===== src/rtl/seq_chan_mux_pkg.sv =====
// seq_chan_mux shared types: FSM state and mode encodings.
// Optional drop-on-timeout feature: SEQ_CHAN_MUX_TIMEOUT_EN.
package seq_chan_mux_pkg;

  typedef enum logic {
    IDLE    = 1'b0,
    PRESENT = 1'b1
  } state_t;

  localparam logic MODE_MANUAL = 1'b0;
  localparam logic MODE_SCAN   = 1'b1;

endpackage


===== src/rtl/seq_chan_mux_ptr.sv =====
// seq_chan_mux scan pointer: wrapping channel index.
// Advances by one per adv pulse, N-1 wraps to 0.
module seq_chan_mux_ptr #(
  parameter int N  = 4,
  parameter int SW = 2
) (
  input  logic          clk,
  input  logic          rst_n,
  input  logic          adv,
  output logic [SW-1:0] ptr
);

  always_ff @(posedge clk or negedge rst_n) begin
    if (!rst_n) begin
      ptr <= '0;
    end else if (adv) begin
      if (ptr == SW'(N - 1))
        ptr <= '0;
      else
        ptr <= ptr + 1'b1;
    end
  end

endmodule


===== src/rtl/seq_chan_mux.sv =====
// seq_chan_mux: manual/round-robin channel selector with registered output.
// Define SEQ_CHAN_MUX_TIMEOUT_EN to drop words held longer than TIMEOUT.
module seq_chan_mux
  import seq_chan_mux_pkg::*;
#(
  parameter int W       = 8,
  parameter int N       = 4,
  parameter int TIMEOUT = 16,
  localparam int SW     = (N > 1) ? $clog2(N) : 1
) (
  input  logic           clk,
  input  logic           rst_n,
  input  logic [N*W-1:0] in_data,
  input  logic [N-1:0]   in_valid,
  input  logic           mode,
  input  logic [SW-1:0]  sel,
  output logic [W-1:0]   out_data,
  output logic [SW-1:0]  out_ch,
  output logic           out_valid,
  input  logic           out_ready
`ifdef SEQ_CHAN_MUX_TIMEOUT_EN
  ,
  output logic           out_drop
`endif
);

  state_t        state, nxt;
  logic [SW-1:0] ptr;
  logic [SW-1:0] idx;
  logic [W-1:0]  word;
  logic          hit;
  logic          cap;
  logic          adv;
  logic          mode_q;

  assign idx       = (mode == MODE_SCAN) ? ptr : sel;
  assign out_valid = (state == PRESENT);

  // An out-of-range manual sel matches no channel, so hit stays 0.
  always_comb begin
    word = '0;
    hit  = 1'b0;
    for (int k = 0; k < N; k++) begin
      if (idx == SW'(k)) begin
        word = in_data[k*W +: W];
        hit  = in_valid[k];
      end
    end
  end

  seq_chan_mux_ptr #(
    .N  (N),
    .SW (SW)
  ) u_ptr (
    .clk   (clk),
    .rst_n (rst_n),
    .adv   (adv),
    .ptr   (ptr)
  );

`ifdef SEQ_CHAN_MUX_TIMEOUT_EN
  localparam int CW = $clog2(TIMEOUT + 1);
  logic [CW-1:0] cnt;
  logic          expire;

  assign expire = !out_ready && (cnt == CW'(TIMEOUT - 1));

  always_ff @(posedge clk or negedge rst_n) begin
    if (!rst_n) begin
      cnt      <= '0;
      out_drop <= 1'b0;
    end else begin
      out_drop <= (state == PRESENT) && expire;
      if (cap)
        cnt <= '0;
      else if (state == PRESENT && !out_ready)
        cnt <= cnt + 1'b1;
    end
  end
`else
  logic expire;
  assign expire = 1'b0;
`endif

  always_comb begin
    nxt = state;
    cap = 1'b0;
    adv = 1'b0;
    unique case (state)
      IDLE: begin
        if (hit) begin
          nxt = PRESENT;
          cap = 1'b1;
        end else if (mode == MODE_SCAN) begin
          adv = 1'b1;
        end
      end
      PRESENT: begin
        // Transfer wins over an expiry landing on the same edge.
        if (out_ready || expire) begin
          nxt = IDLE;
          adv = (mode_q == MODE_SCAN);
        end
      end
      default: nxt = IDLE;
    endcase
  end

  always_ff @(posedge clk or negedge rst_n) begin
    if (!rst_n) begin
      state    <= IDLE;
      out_data <= '0;
      out_ch   <= '0;
      mode_q   <= MODE_MANUAL;
    end else begin
      state <= nxt;
      if (cap) begin
        out_data <= word;
        out_ch   <= idx;
        mode_q   <= mode;
      end
    end
  end

endmodule


===== config.mk =====
export PLATFORM = asap7
export DESIGN_NAME = seq_chan_mux
export DESIGN_NICKNAME = d
export VERILOG_FILES = /design/src/rtl/seq_chan_mux_pkg.sv /design/src/rtl/seq_chan_mux_ptr.sv /design/src/rtl/seq_chan_mux.sv
export SDC_FILE = /design/constraint.sdc
export NUM_CORES = 1
export LEC_CHECK = 0
export BUFFER_PORTS_ARGS = -buffer_cell BUFx2_ASAP7_75t_R
export CAP_MARGIN = 10
export CORE_ASPECT_RATIO = 1.5
export CORE_MARGIN = 1.2
export CORE_UTILIZATION = 30
export CORNER = TC
export CTS_BUF_LIST = BUFx4_ASAP7_75t_R BUFx8_ASAP7_75t_R
export DETAILED_ROUTE_END_ITERATION = 7
export RECOVER_POWER = 50
export SYNTH_ARGS = -nofsm -noshare
export SYNTH_HDL_FRONTEND = slang
export SYNTH_SLANG_ARGS = --single-unit

===== constraint.sdc =====
# times in ps, capacitances in fF
create_clock -name clk -period 260 [get_ports clk]
set_input_delay 0 -clock clk [delete_from_list [all_inputs] [get_ports clk]]
set_output_delay 0 -clock clk [all_outputs]
set_load 1 [all_outputs]

== Word-level counts from Yosys, hierarchy flattened ==
Cells that the tools add are included.

* Logic and storage cells: 30
* Register bits: 14
* Output and inout port bits: 11
* Input port bits: 42

* Eq/ne operators: 4
* Bitwise gates (word level): 1
* Multiplexer cells: 18
* $add $sub $neg: 1
* Reduce and logical (&&, ||, !) cells: 1

{| class="wikitable"
|+ Operators by type and width
! kind !! count
|-
| $mux 8 || 4
|-
| $mux 1 || 10
|-
| $eq 2x2->1 const B || 3
|-
| $mux 2 || 2
|-
| $pmux 1 s2 || 2
|-
| $add 2x1->2 const B || 1
|-
| $eq 2x1->1 const B || 1
|-
| $logic_not 2->1 || 1
|-
| $not 1->1 || 1
|}

== Longest topological paths before layout ==
Gate-level depths: netlist (run 1).

* Depth after elaboration: 8
* Gate-level depth with buffers: 7
* Depth with buffers taken out: 5

== Cells and area by module ==
From an unflattened synthesis (run 1), not the netlist that was laid out.

* Cells, all modules: 126
* Area, all modules: 19.800 um^2

{| class="wikitable"
|+ By module, submodules not included
! module !! cells an instance !! instances !! sequential area each (um^2) !! area an instance (um^2)
|-
| seq_chan_mux || 118 || 1 || 4.549 || 18.385
|-
| seq_chan_mux_ptr || 8 || 1 || 0.758 || 1.414
|}

== Worst setup path before layout (run 1) ==
No wires, ideal clock.

* Path kind: register to register
* Start: register u_ptr.ptr[1]
* End: register out_data[0]
* Path slack: -4.0 ps
* Data required time: 241.2 ps
* Cell stages (with the launch flop): 7
* Buffers on the path: 1
* Library setup time: 18.8 ps
* Data arrival time: 245.2 ps
* Clock period less this slack: 264.0 ps
* Cells stage by stage: DFFASRHQNx1 -> AND2x2 -> AO32x1 -> NOR3x2 -> BUFx6f -> AO221x1 -> OA21x2

* Word-level cells in the longest chain between the ends: 8
* Elaborated cells between the ends (all ways): 15
* Those cells by class: 3 x eq/ne; 11 x mux; 1 x reduce/logical

{| class="wikitable"
|+ RTL lines
! element !! RTL line !! source
|-
| start, declared || seq_chan_mux_ptr.sv:10 || <nowiki>output logic [SW-1:0] ptr</nowiki>
|-
| start signal, assigned || seq_chan_mux_ptr.sv:20 || <nowiki>ptr <= ptr + 1'b1;</nowiki>
|-
| $mux 2 * || seq_chan_mux.sv:36 || <nowiki>assign idx = (mode == MODE_SCAN) ? ptr : sel;</nowiki>
|-
| $logic_not 2->1 || seq_chan_mux.sv:44 || <nowiki>if (idx == SW'(k)) begin</nowiki>
|-
| $mux 1 (4 in a row) || seq_chan_mux.sv:44 ||
|-
| $mux 1 || seq_chan_mux.sv:91 || <nowiki>if (hit) begin</nowiki>
|-
| $mux 1 || seq_chan_mux.sv:89 || <nowiki>unique case (state)</nowiki>
|-
| end signal, assigned || seq_chan_mux.sv:118 || <nowiki>out_data <= word;</nowiki>
|-
| end, declared || seq_chan_mux.sv:17 || <nowiki>output logic [W-1:0] out_data,</nowiki>
|}

Every way passes the cells marked *; elsewhere a longest branch is shown, timed or not.
A chain may end at the register's enable or synchronous reset.

== Final worst setup path (run 1) ==
* Start: register u_ptr.ptr[1]
* End: register out_data[1]

The elaborated chain is that of the path after synthesis.

==> impl_metrics.yaml, run 1 <==
detailed_routing:
  drtIter0Drc: 57
  drtPass1Iterations: 4
  antenna_left: 0
  vias: 1667
  routedWlPerCell_um: 1.53
  drc: 0
  wirelength_um: 445
  vias_per_cell: 5.73
grt:
  grt_overflow: 0
  grt_pass1_wl_um: 741
  grt_pass1_vias: 1670
  grt_max_degree: 16
  grtUsageTotal: 0.0529
outcome:
  violations: "hold timing"
  status: "finished with violations"
worst_setup_path:
  reg2reg_depth: 6
  r2r-start: "u_ptr.ptr[1]"
  startpoint_type: "flop"
  r2r_end: "out_data[1]"
  crit_fanout: 8
  cp-startpoint: "u_ptr.ptr[1]"
  rrSetupSlack_ps: 2
  cp.required_ps: 292
  critPathCaptureType: "flop"
  critPathKind: "flop to flop"
  endpoint: "out_data[1]"
  worstPathArrival_ps: 290
sta:
  whs_ps: -0.877
  setup_violations: 0
  grt_setup_unrepaired: "yes"
  fin_ws_ps: 2.05
  layout_min_cycle_time_ps: 258
  drv_slew: 0
  tightest_slew_ps: 77.0
  max_freq_ghz: 3.88
  fin_skew_ps: 2.62
  timing.final.crit_share: 0.992
  slew_headroom: 0.760
  finalHoldViolations: 11
pwr:
  p_total_mw: 0.466
  combPwrFrac: 0.606
  peakVddDrop_mv: 3.20
  p_per_area_nw_per_um2: 17500
  power.leakage_nw: 18.9
  p_switching_mw: 0.166
  p_clk_frac: 0.116
  p_seq_frac: 0.278
  switching_share: 0.356
  internal_power_mw: 0.300
synth:
  synth_cell_types: 29
  synth_top_area_share: 0.284
  seq_area_frac_synth: 0.284
  yosys_warnings: 1
  synth_area_um2: 18.7
  synthTopCellsByArea: "DFFASRHQNx1 28%, AO221x1 13%, OA21x2 9.8%"
  synthCells: 137
  synth.avg_cell_area_um2: 0.137
  synth_seq_cells: 14
  yosysTopAreaCell: "DFFASRHQNx1"
final_layout:
  final_cells: 291
  final_util: 0.443
  area_growth_pct: 42.5
  fillers: 339
  drive_gt1_frac: 0.534
  n_antenna_cell: 0
  final_cell_mix: "57 x BUFx2, 18 x OA21x2, 17 x INVx1, 17 x AO221x1, 16 x AND3x1"
  nNetsFinal: 264
  layout_commonest_cell: "BUFx2"
placed_design:
  dp_slack_ps: -1.54
  dpl.hpwl_um: 380
  place_inst: 275
  finalWeightedCongestion: 0.484
  io_buffers: 52
floorplanning:
  die_w_um: 8.85
  initial_utilization: 0.311
  die_y_um: 12.1
  ioPinCount: 53
  num_rows: 35
  core_um2: 60.2
  die_area_um2: 107
cts:
  htreeDepth: 1
  clk_pin_slew_ps: 19
  cts.repair.resized: 0
  numCtsBuffers: 3
  cts.sinks: 14
  cts_root_buffer: "BUFx4"
  cts_tree: "done"
  cts_buffer_depth: 2
  clk_latency_ps: 49
min_path:
  hold_path_class: "input port to async pin"
job:
  drv_cap: 0
-- kinds of logic after synthesis --
kind of cell              Yosys count  synth area share
xor gates and xnor gates            1           0.00857
and+or+nand+nor                    49             0.277
buffers and inverters              25             0.101
DFF                                14             0.284
AOI/OAI and AO/OA                  47             0.328
other                               1           0.00234
-- critical path, stage by stage (launching register included) --
cell	delay (ps)
DFFASRHQNx1	70
AND2x2	28
AO33x2	43
NOR3x2	24
BUFx6f	26
AO221x1	28
OA21x2	22
-- timing repair --
item                       in CTS  in global routing
hold endpoints to repair       15                  0
hold buffers                    5                  0
cloned                          1                  0
setup buffers                   5                  1
setup endpoints to repair       9                 10
pin swaps                       2                  0
-- registers in the layout, summed over array words and instances (netlist names) --
name and count:
mode_q 1, out_ch 2, out_data 8, out_valid 1, u_ptr.ptr 2
-- power by group through the flow --
stage	Clock (mW)	Sequential, mW	Combinational (mW)
finish	0.0540	0.130	0.283
CTS	0.0541	0.130	0.282
detailed placement	0	0.132	0.269
global placement	0	0.131	0.269
floorplan	0	0.133	0.200
global route	0.0558	0.132	0.299
-- how the worst min path moves through the flow --
stage               start          end  slack (ps)
finish              rst_n  out_data[3]        -0.9
global route        rst_n  out_data[3]           2
CTS                 rst_n  out_data[3]        0.08
detailed placement  rst_n  out_data[0]           8
global placement    rst_n  out_data[1]           8
floorplan           rst_n       mode_q         -21
-- layer usage --
layer  share of wire  wire length, µm  up-vias  GRT usage
M1                 -                -      679          -
M2              0.33              147      878      0.101
M3              0.50              223       81      0.106
M4             0.092               41       29     0.0217
M5             0.072               32        0     0.0298
M6                 0                0        0          0
M7                 0                0        -          0
-- Yosys cell counts --
cell type     n
AND2x2        4
AND2x4        2
AND3x1       16
AND4x1        1
AND4x2        3
AO211x2       3
AO221x1      17
AO221x2       1
AO32x1        2
AO33x2        1
AOI21x1       1
BUFx5         1
BUFx6f        7
DFFASRHQNx1  14
INVx1        17
NAND2x1       7
NAND2x2       1
NOR2x1        1
NOR2x2        1
NOR3x2        2
OA211x2       2
OA21x2       18
OAI21x1       2
OR2x2         1
OR3x1         1
OR4x1         8
OR5x1         1
TIEHIx1       1
XNOR2x2       1
-- metrics by stage --
step | TNS, ps | instance area, µm²
after detailed placement | -10.9 | 25.2
after global placement | 0 | 25.2
final | 0 | 26.7
after CTS | 0 | 26.6
after global routing | -38.0 | 26.7
after floorplan | -30.5 | 19.3
-- final cells by class --
class | count | area, µm² | share of cell area
multi-input cells | 98 | 11.6 | 0.435
repair buffers | 74 | 5.88 | 0.220
flip-flops and latches | 14 | 5.31 | 0.199
well taps | 70 | 2.04 | 0.0766
inverters | 17 | 0.744 | 0.0279
tie cells | 14 | 0.612 | 0.0230
clock buffers | 4 | 0.481 | 0.0181
(Power assumes the default switching activity.)
==> run 2, diff against run 1 <==
- clock period: 260 -> 300 ps (I/O delays scaled with it)
==> run 2 against run 1 <==
  * The flow still finishes with violations (hold timing)
  * Via count fell by 4.1%
  * Wire length rose by 3.1%
  * Critical path depth did not move
  * Clock skew barely moved
  * Highest routed layer unchanged
==> impl_metrics.yaml, run 2 (synthesis results as in run 1) <==
detailed_routing:
  drtIter0Drc: 65
  wirelength_um: 459
  route.m4.wl_um: 41
  drtPass1Iterations: 4
  routedWlPerCell_um: 1.65
  vias_per_cell: 5.73
  wl_m2_um: 154
  dr_wl_m3_um: 231
  antenna_left: 0
  drc: 0
  vias: 1598
pwr:
  power.leakage_nw: 17.1
  p_per_area_nw_per_um2: 15100
  p_total_mw: 0.383
  peakVddDrop_mv: 2.37
sta:
  grt_setup_unrepaired: "no"
  timing.final.crit_share: 0.935
  layout_min_cycle_time_ps: 281
  drv_slew: 0
  whs_ps: -1.37
  setup-tns-final_ps: 0
  max_freq_ghz: 3.56
  slew_headroom: 0.733
  setup_violations: 0
  finalHoldViolations: 9
  fin_skew_ps: 2.65
  tightest_slew_ps: 85.3
final_layout:
  regMostFlops: "out_data"
  fillers: 338
  final_cell_mix: "57 x BUFx2, 18 x OA21x2, 17 x INVx1, 17 x AO221x1, 16 x AND3x1"
  largest_register_ffs: 8
  n_antenna_cell: 0
  fin_area_um2: 25.4
  layout_commonest_cell: "BUFx2"
  nNetsFinal: 252
  drive_gt1_frac: 0.512
  area_growth_pct: 35.8
  largestRegisters: "out_data x8, out_ch x2, u_ptr.ptr x2"
grt:
  grt_overflow: 0
  grt_pass1_vias: 1677
  grt_max_degree: 18
  grtUsageTotal: 0.0542
  grt_pass1_wl_um: 757
worst_setup_path:
  critPathKind: "flop to flop"
  worstPathArrival_ps: 315
  startpoint_type: "flop"
  rrSetupSlack_ps: 19
  crit_fanout: 14
  critPathCaptureType: "flop"
  cp.required_ps: 335
cts:
  clk_latency_ps: 49
  cts.sinks: 14
  htreeDepth: 1
  cts_buffer_depth: 2
  cts_tree: "done"
  numCtsBuffers: 3
  clk_pin_slew_ps: 18
  cts_root_buffer: "BUFx4"
  postCtsSetupRepairBufs: 0
floorplanning:
  num_rows: 35
  die_w_um: 8.85
  initial_utilization: 0.311
  die_area_um2: 107
  core_um2: 60.2
  ioPinCount: 53
  die_y_um: 12.1
outcome:
  status: "finished with violations"
  violations: "hold timing"
placed_design:
  dpl.hpwl_um: 386
  io_buffers: 52
  finalWeightedCongestion: 0.483
  dpl_cell_area_um2: 24.6
job:
  drv_cap: 0
min_path:
  hold_path_class: "input port to async pin"
## run 2: cell count changes in the layout (fill, tap and decap cells not counted)
| cell | previous run | this run |
|---|---|---|
| BUFx3 | 13 | 5 |
| BUFx6f | 4 | 1 |
| AOI21x1 | 2 | 1 |
## run 2: path summary, 6_finish.rpt
path | from | endpoint | cells after the start
setup / recovery | u_ptr.ptr[1] | u_ptr.ptr[0] | 6
hold / removal | rst_n | out_ch[1] | 4
setup reg to reg | u_ptr.ptr[1] | u_ptr.ptr[0] | 6
hold reg to reg | out_ch[1] | out_ch[1] | 1
max in group asynchronous | rst_n | out_data[1] | 4
min in group clk | out_ready | out_valid | 5
## run 2: through the flow
step | worst slack, ps | std cells | utilization
after floorplan | 36.0 | 150 | -
after global placement | 24.7 | 270 | 0.408
after detailed placement | 22.3 | 270 | 0.408
after CTS | 20.3 | 279 | 0.422
after global routing | 10.5 | 279 | 0.422
final | 19.4 | 279 | 0.422
## run 2: cell type report
class                      count  area, µm²  share of cell area
sequential                    14       5.31               0.209
inverter                      17      0.744              0.0293
timing repair buffer          63       4.74               0.187
tap                           70       2.04              0.0804
multi-input combinational     97       11.5               0.452
clock buffer                   4      0.481              0.0189
tie                           14      0.612              0.0241
## run 2: power breakdown
group / switching (mW) / total [mW] / leakage (nW) / internal, mW
combinational: 0.105 / 0.223 / 13.9 / 0.118
sequential: 0.0165 / 0.113 / 2.56 / 0.0969
clock: 0.0174 / 0.0465 / 0.597 / 0.0291
## run 2: per-layer routing
| metal | vias up | track usage | part of all wire |
|---|---|---|---|
| M7 | - | 0 | 0 |
| M6 | 0 | 0 | 0 |
| M3 | 87 | 0.107 | 0.50 |
| M5 | 0 | 0.0329 | 0.070 |
| M2 | 831 | 0.107 | 0.34 |
| M4 | 27 | 0.0175 | 0.089 |
| M1 | 653 | - | - |
## run 2: critical path, stage by stage, from the launching register on
cell and delay, ps:
DFFASRHQNx1 82, INVx1 27, AND4x2 44, NOR3x2 17, BUFx3 32, AO32x1 33, XNOR2x2 29
## run 2: timing repair
action                                 CTS  global route
endpoints found under the hold margin   15             0
gates resized for setup                  0             0
hold buffers                             5             0
==> run 3, diff against run 2 <==
- clock period: 300 -> 270 ps (I/O delays scaled with it)
==> run 3 against run 2 <==
  * Core utilization up 0.90 points
  * Setup slack lost 11 ps
  * Design area rose by 2.1%
  * Critical endpoint is now out_data[0]
  * Worst hold slack gained 13 ps
  * The run now ends clean
  * Non-clock buffer count rose by 6
  * Clock power is 11% higher
  * Via count up 4.0%
  * Wire length fell by 3.7%
  * Largest power group unchanged
  * Maximum frequency rose by 7.1%
==> impl_metrics.yaml, run 3 (synthesis results as in run 1) <==
sta:
  layout_min_cycle_time_ps: 262
  max_freq_ghz: 3.82
  setup-tns-final_ps: 0
  finalHoldViolations: 0
  setup_violations: 0
  slew_headroom: 0.733
  timing.final.crit_share: 0.970
  fin_skew_ps: 1.78
  grt_setup_unrepaired: "no"
  tightest_slew_ps: 85.6
  drv_slew: 0
  fin_ws_ps: 8.02
  whs_ps: 11.5
floorplanning:
  ioPinCount: 53
  initial_utilization: 0.311
  die_y_um: 12.1
  die_area_um2: 107
  die_w_um: 8.85
  num_rows: 35
  core_um2: 60.2
detailed_routing:
  vias_per_cell: 5.83
  drc: 0
  vias: 1662
  drtIter0Drc: 62
  wirelength_um: 442
  routedWlPerCell_um: 1.55
  antenna_left: 0
  dr_wl_m3_um: 216
  drtPass1Iterations: 4
  route.m4.wl_um: 46
  wl_m2_um: 145
final_layout:
  n_antenna_cell: 0
  regMostFlops: "out_data"
  fin_area_um2: 25.9
  layout_commonest_cell: "BUFx2"
  drive_gt1_frac: 0.526
  nNetsFinal: 258
  final_util: 0.431
  largestRegisters: "out_data x8, out_ch x2, u_ptr.ptr x2"
  fillers: 335
  largest_register_ffs: 8
  area_growth_pct: 38.7
  final_cells: 285
  final_cell_mix: "58 x BUFx2, 18 x OA21x2, 17 x INVx1, 17 x AO221x1, 16 x AND3x1"
worst_setup_path:
  rrSetupSlack_ps: 8
  cp.required_ps: 303
  worstPathArrival_ps: 294
  critPathKind: "flop to flop"
  cp-startpoint: "u_ptr.ptr[1]"
  critPathCaptureType: "flop"
  r2r-start: "u_ptr.ptr[1]"
  r2r_end: "out_data[0]"
  startpoint_type: "flop"
  reg2reg_depth: 6
  crit_fanout: 12
cts:
  postCtsSetupRepairBufs: 0
  cts_tree: "done"
  cts_buffer_depth: 2
  cts.sinks: 14
  htreeDepth: 1
  clk_latency_ps: 49
  clk_pin_slew_ps: 18
  numCtsBuffers: 3
  cts_root_buffer: "BUFx4"
min_path:
  worstHoldStart: "out_ready"
  min_to: "out_valid"
  hold_path_class: "input port to flop"
  hold_path_depth: 5
pwr:
  p_total_mw: 0.431
  power.leakage_nw: 17.8
  p_per_area_nw_per_um2: 16600
  peakVddDrop_mv: 2.26
grt:
  grt_overflow: 0
  grtUsageTotal: 0.0522
  grt_pass1_vias: 1670
  grt_pass1_wl_um: 727
  grt_max_degree: 17
placed_design:
  finalWeightedCongestion: 0.492
  dp_slack_ps: 8.60
  place_inst: 275
  dpl_cell_area_um2: 25.0
  dpl.hpwl_um: 379
  io_buffers: 52
job:
  drv_cap: 0
outcome:
  status: "finished clean"
-- run 3: final cells by class --
type                       count  area, µm²  share of cell area
timing repair buffer          69       5.28               0.203
tie                           14      0.612              0.0236
clock buffer                   4      0.481              0.0185
sequential                    14       5.31               0.205
multi-input combinational     97       11.5               0.442
tap                           70       2.04              0.0787
inverter                      17      0.744              0.0287
-- run 3: layer usage --
metal | vias up | share of wire | track usage
M6 | 0 | 0 | 0
M1 | 665 | - | -
M4 | 32 | 0.10 | 0.0182
M7 | - | 0 | 0
M2 | 857 | 0.33 | 0.100
M3 | 108 | 0.49 | 0.105
M5 | 0 | 0.077 | 0.0317
-- run 3: worst max path at each step --
stage	to	slack, ps	cells after the start
after floorplan	out_data[0]	6	6
after global placement	u_ptr.ptr[1]	10	6
after detailed placement	u_ptr.ptr[1]	9	6
after CTS	u_ptr.ptr[1]	8	6
after global routing	out_data[3]	0.9	6
final	out_data[0]	8	6
-- run 3: worst max-delay path, stage by stage (launching register included) --
cell	delay, ps
DFFASRHQNx1	71
AND2x2	28
AO33x2	42
NOR3x2	17
BUFx3	31
AO221x1	32
OA21x2	22
-- run 3: where the power goes --
part / leakage, nW / switching [mW] / internal (mW)
sequential: 2.56 / 0.0162 / 0.108
clock: 0.597 / 0.0195 / 0.0323
combinational: 14.6 / 0.119 / 0.137
-- run 3: repair_timing --
action,CTS,global route
endpoints found under the hold margin,15,0
gates resized for setup,0,1
endpoints found under the setup margin,0,1
hold buffers,6,0
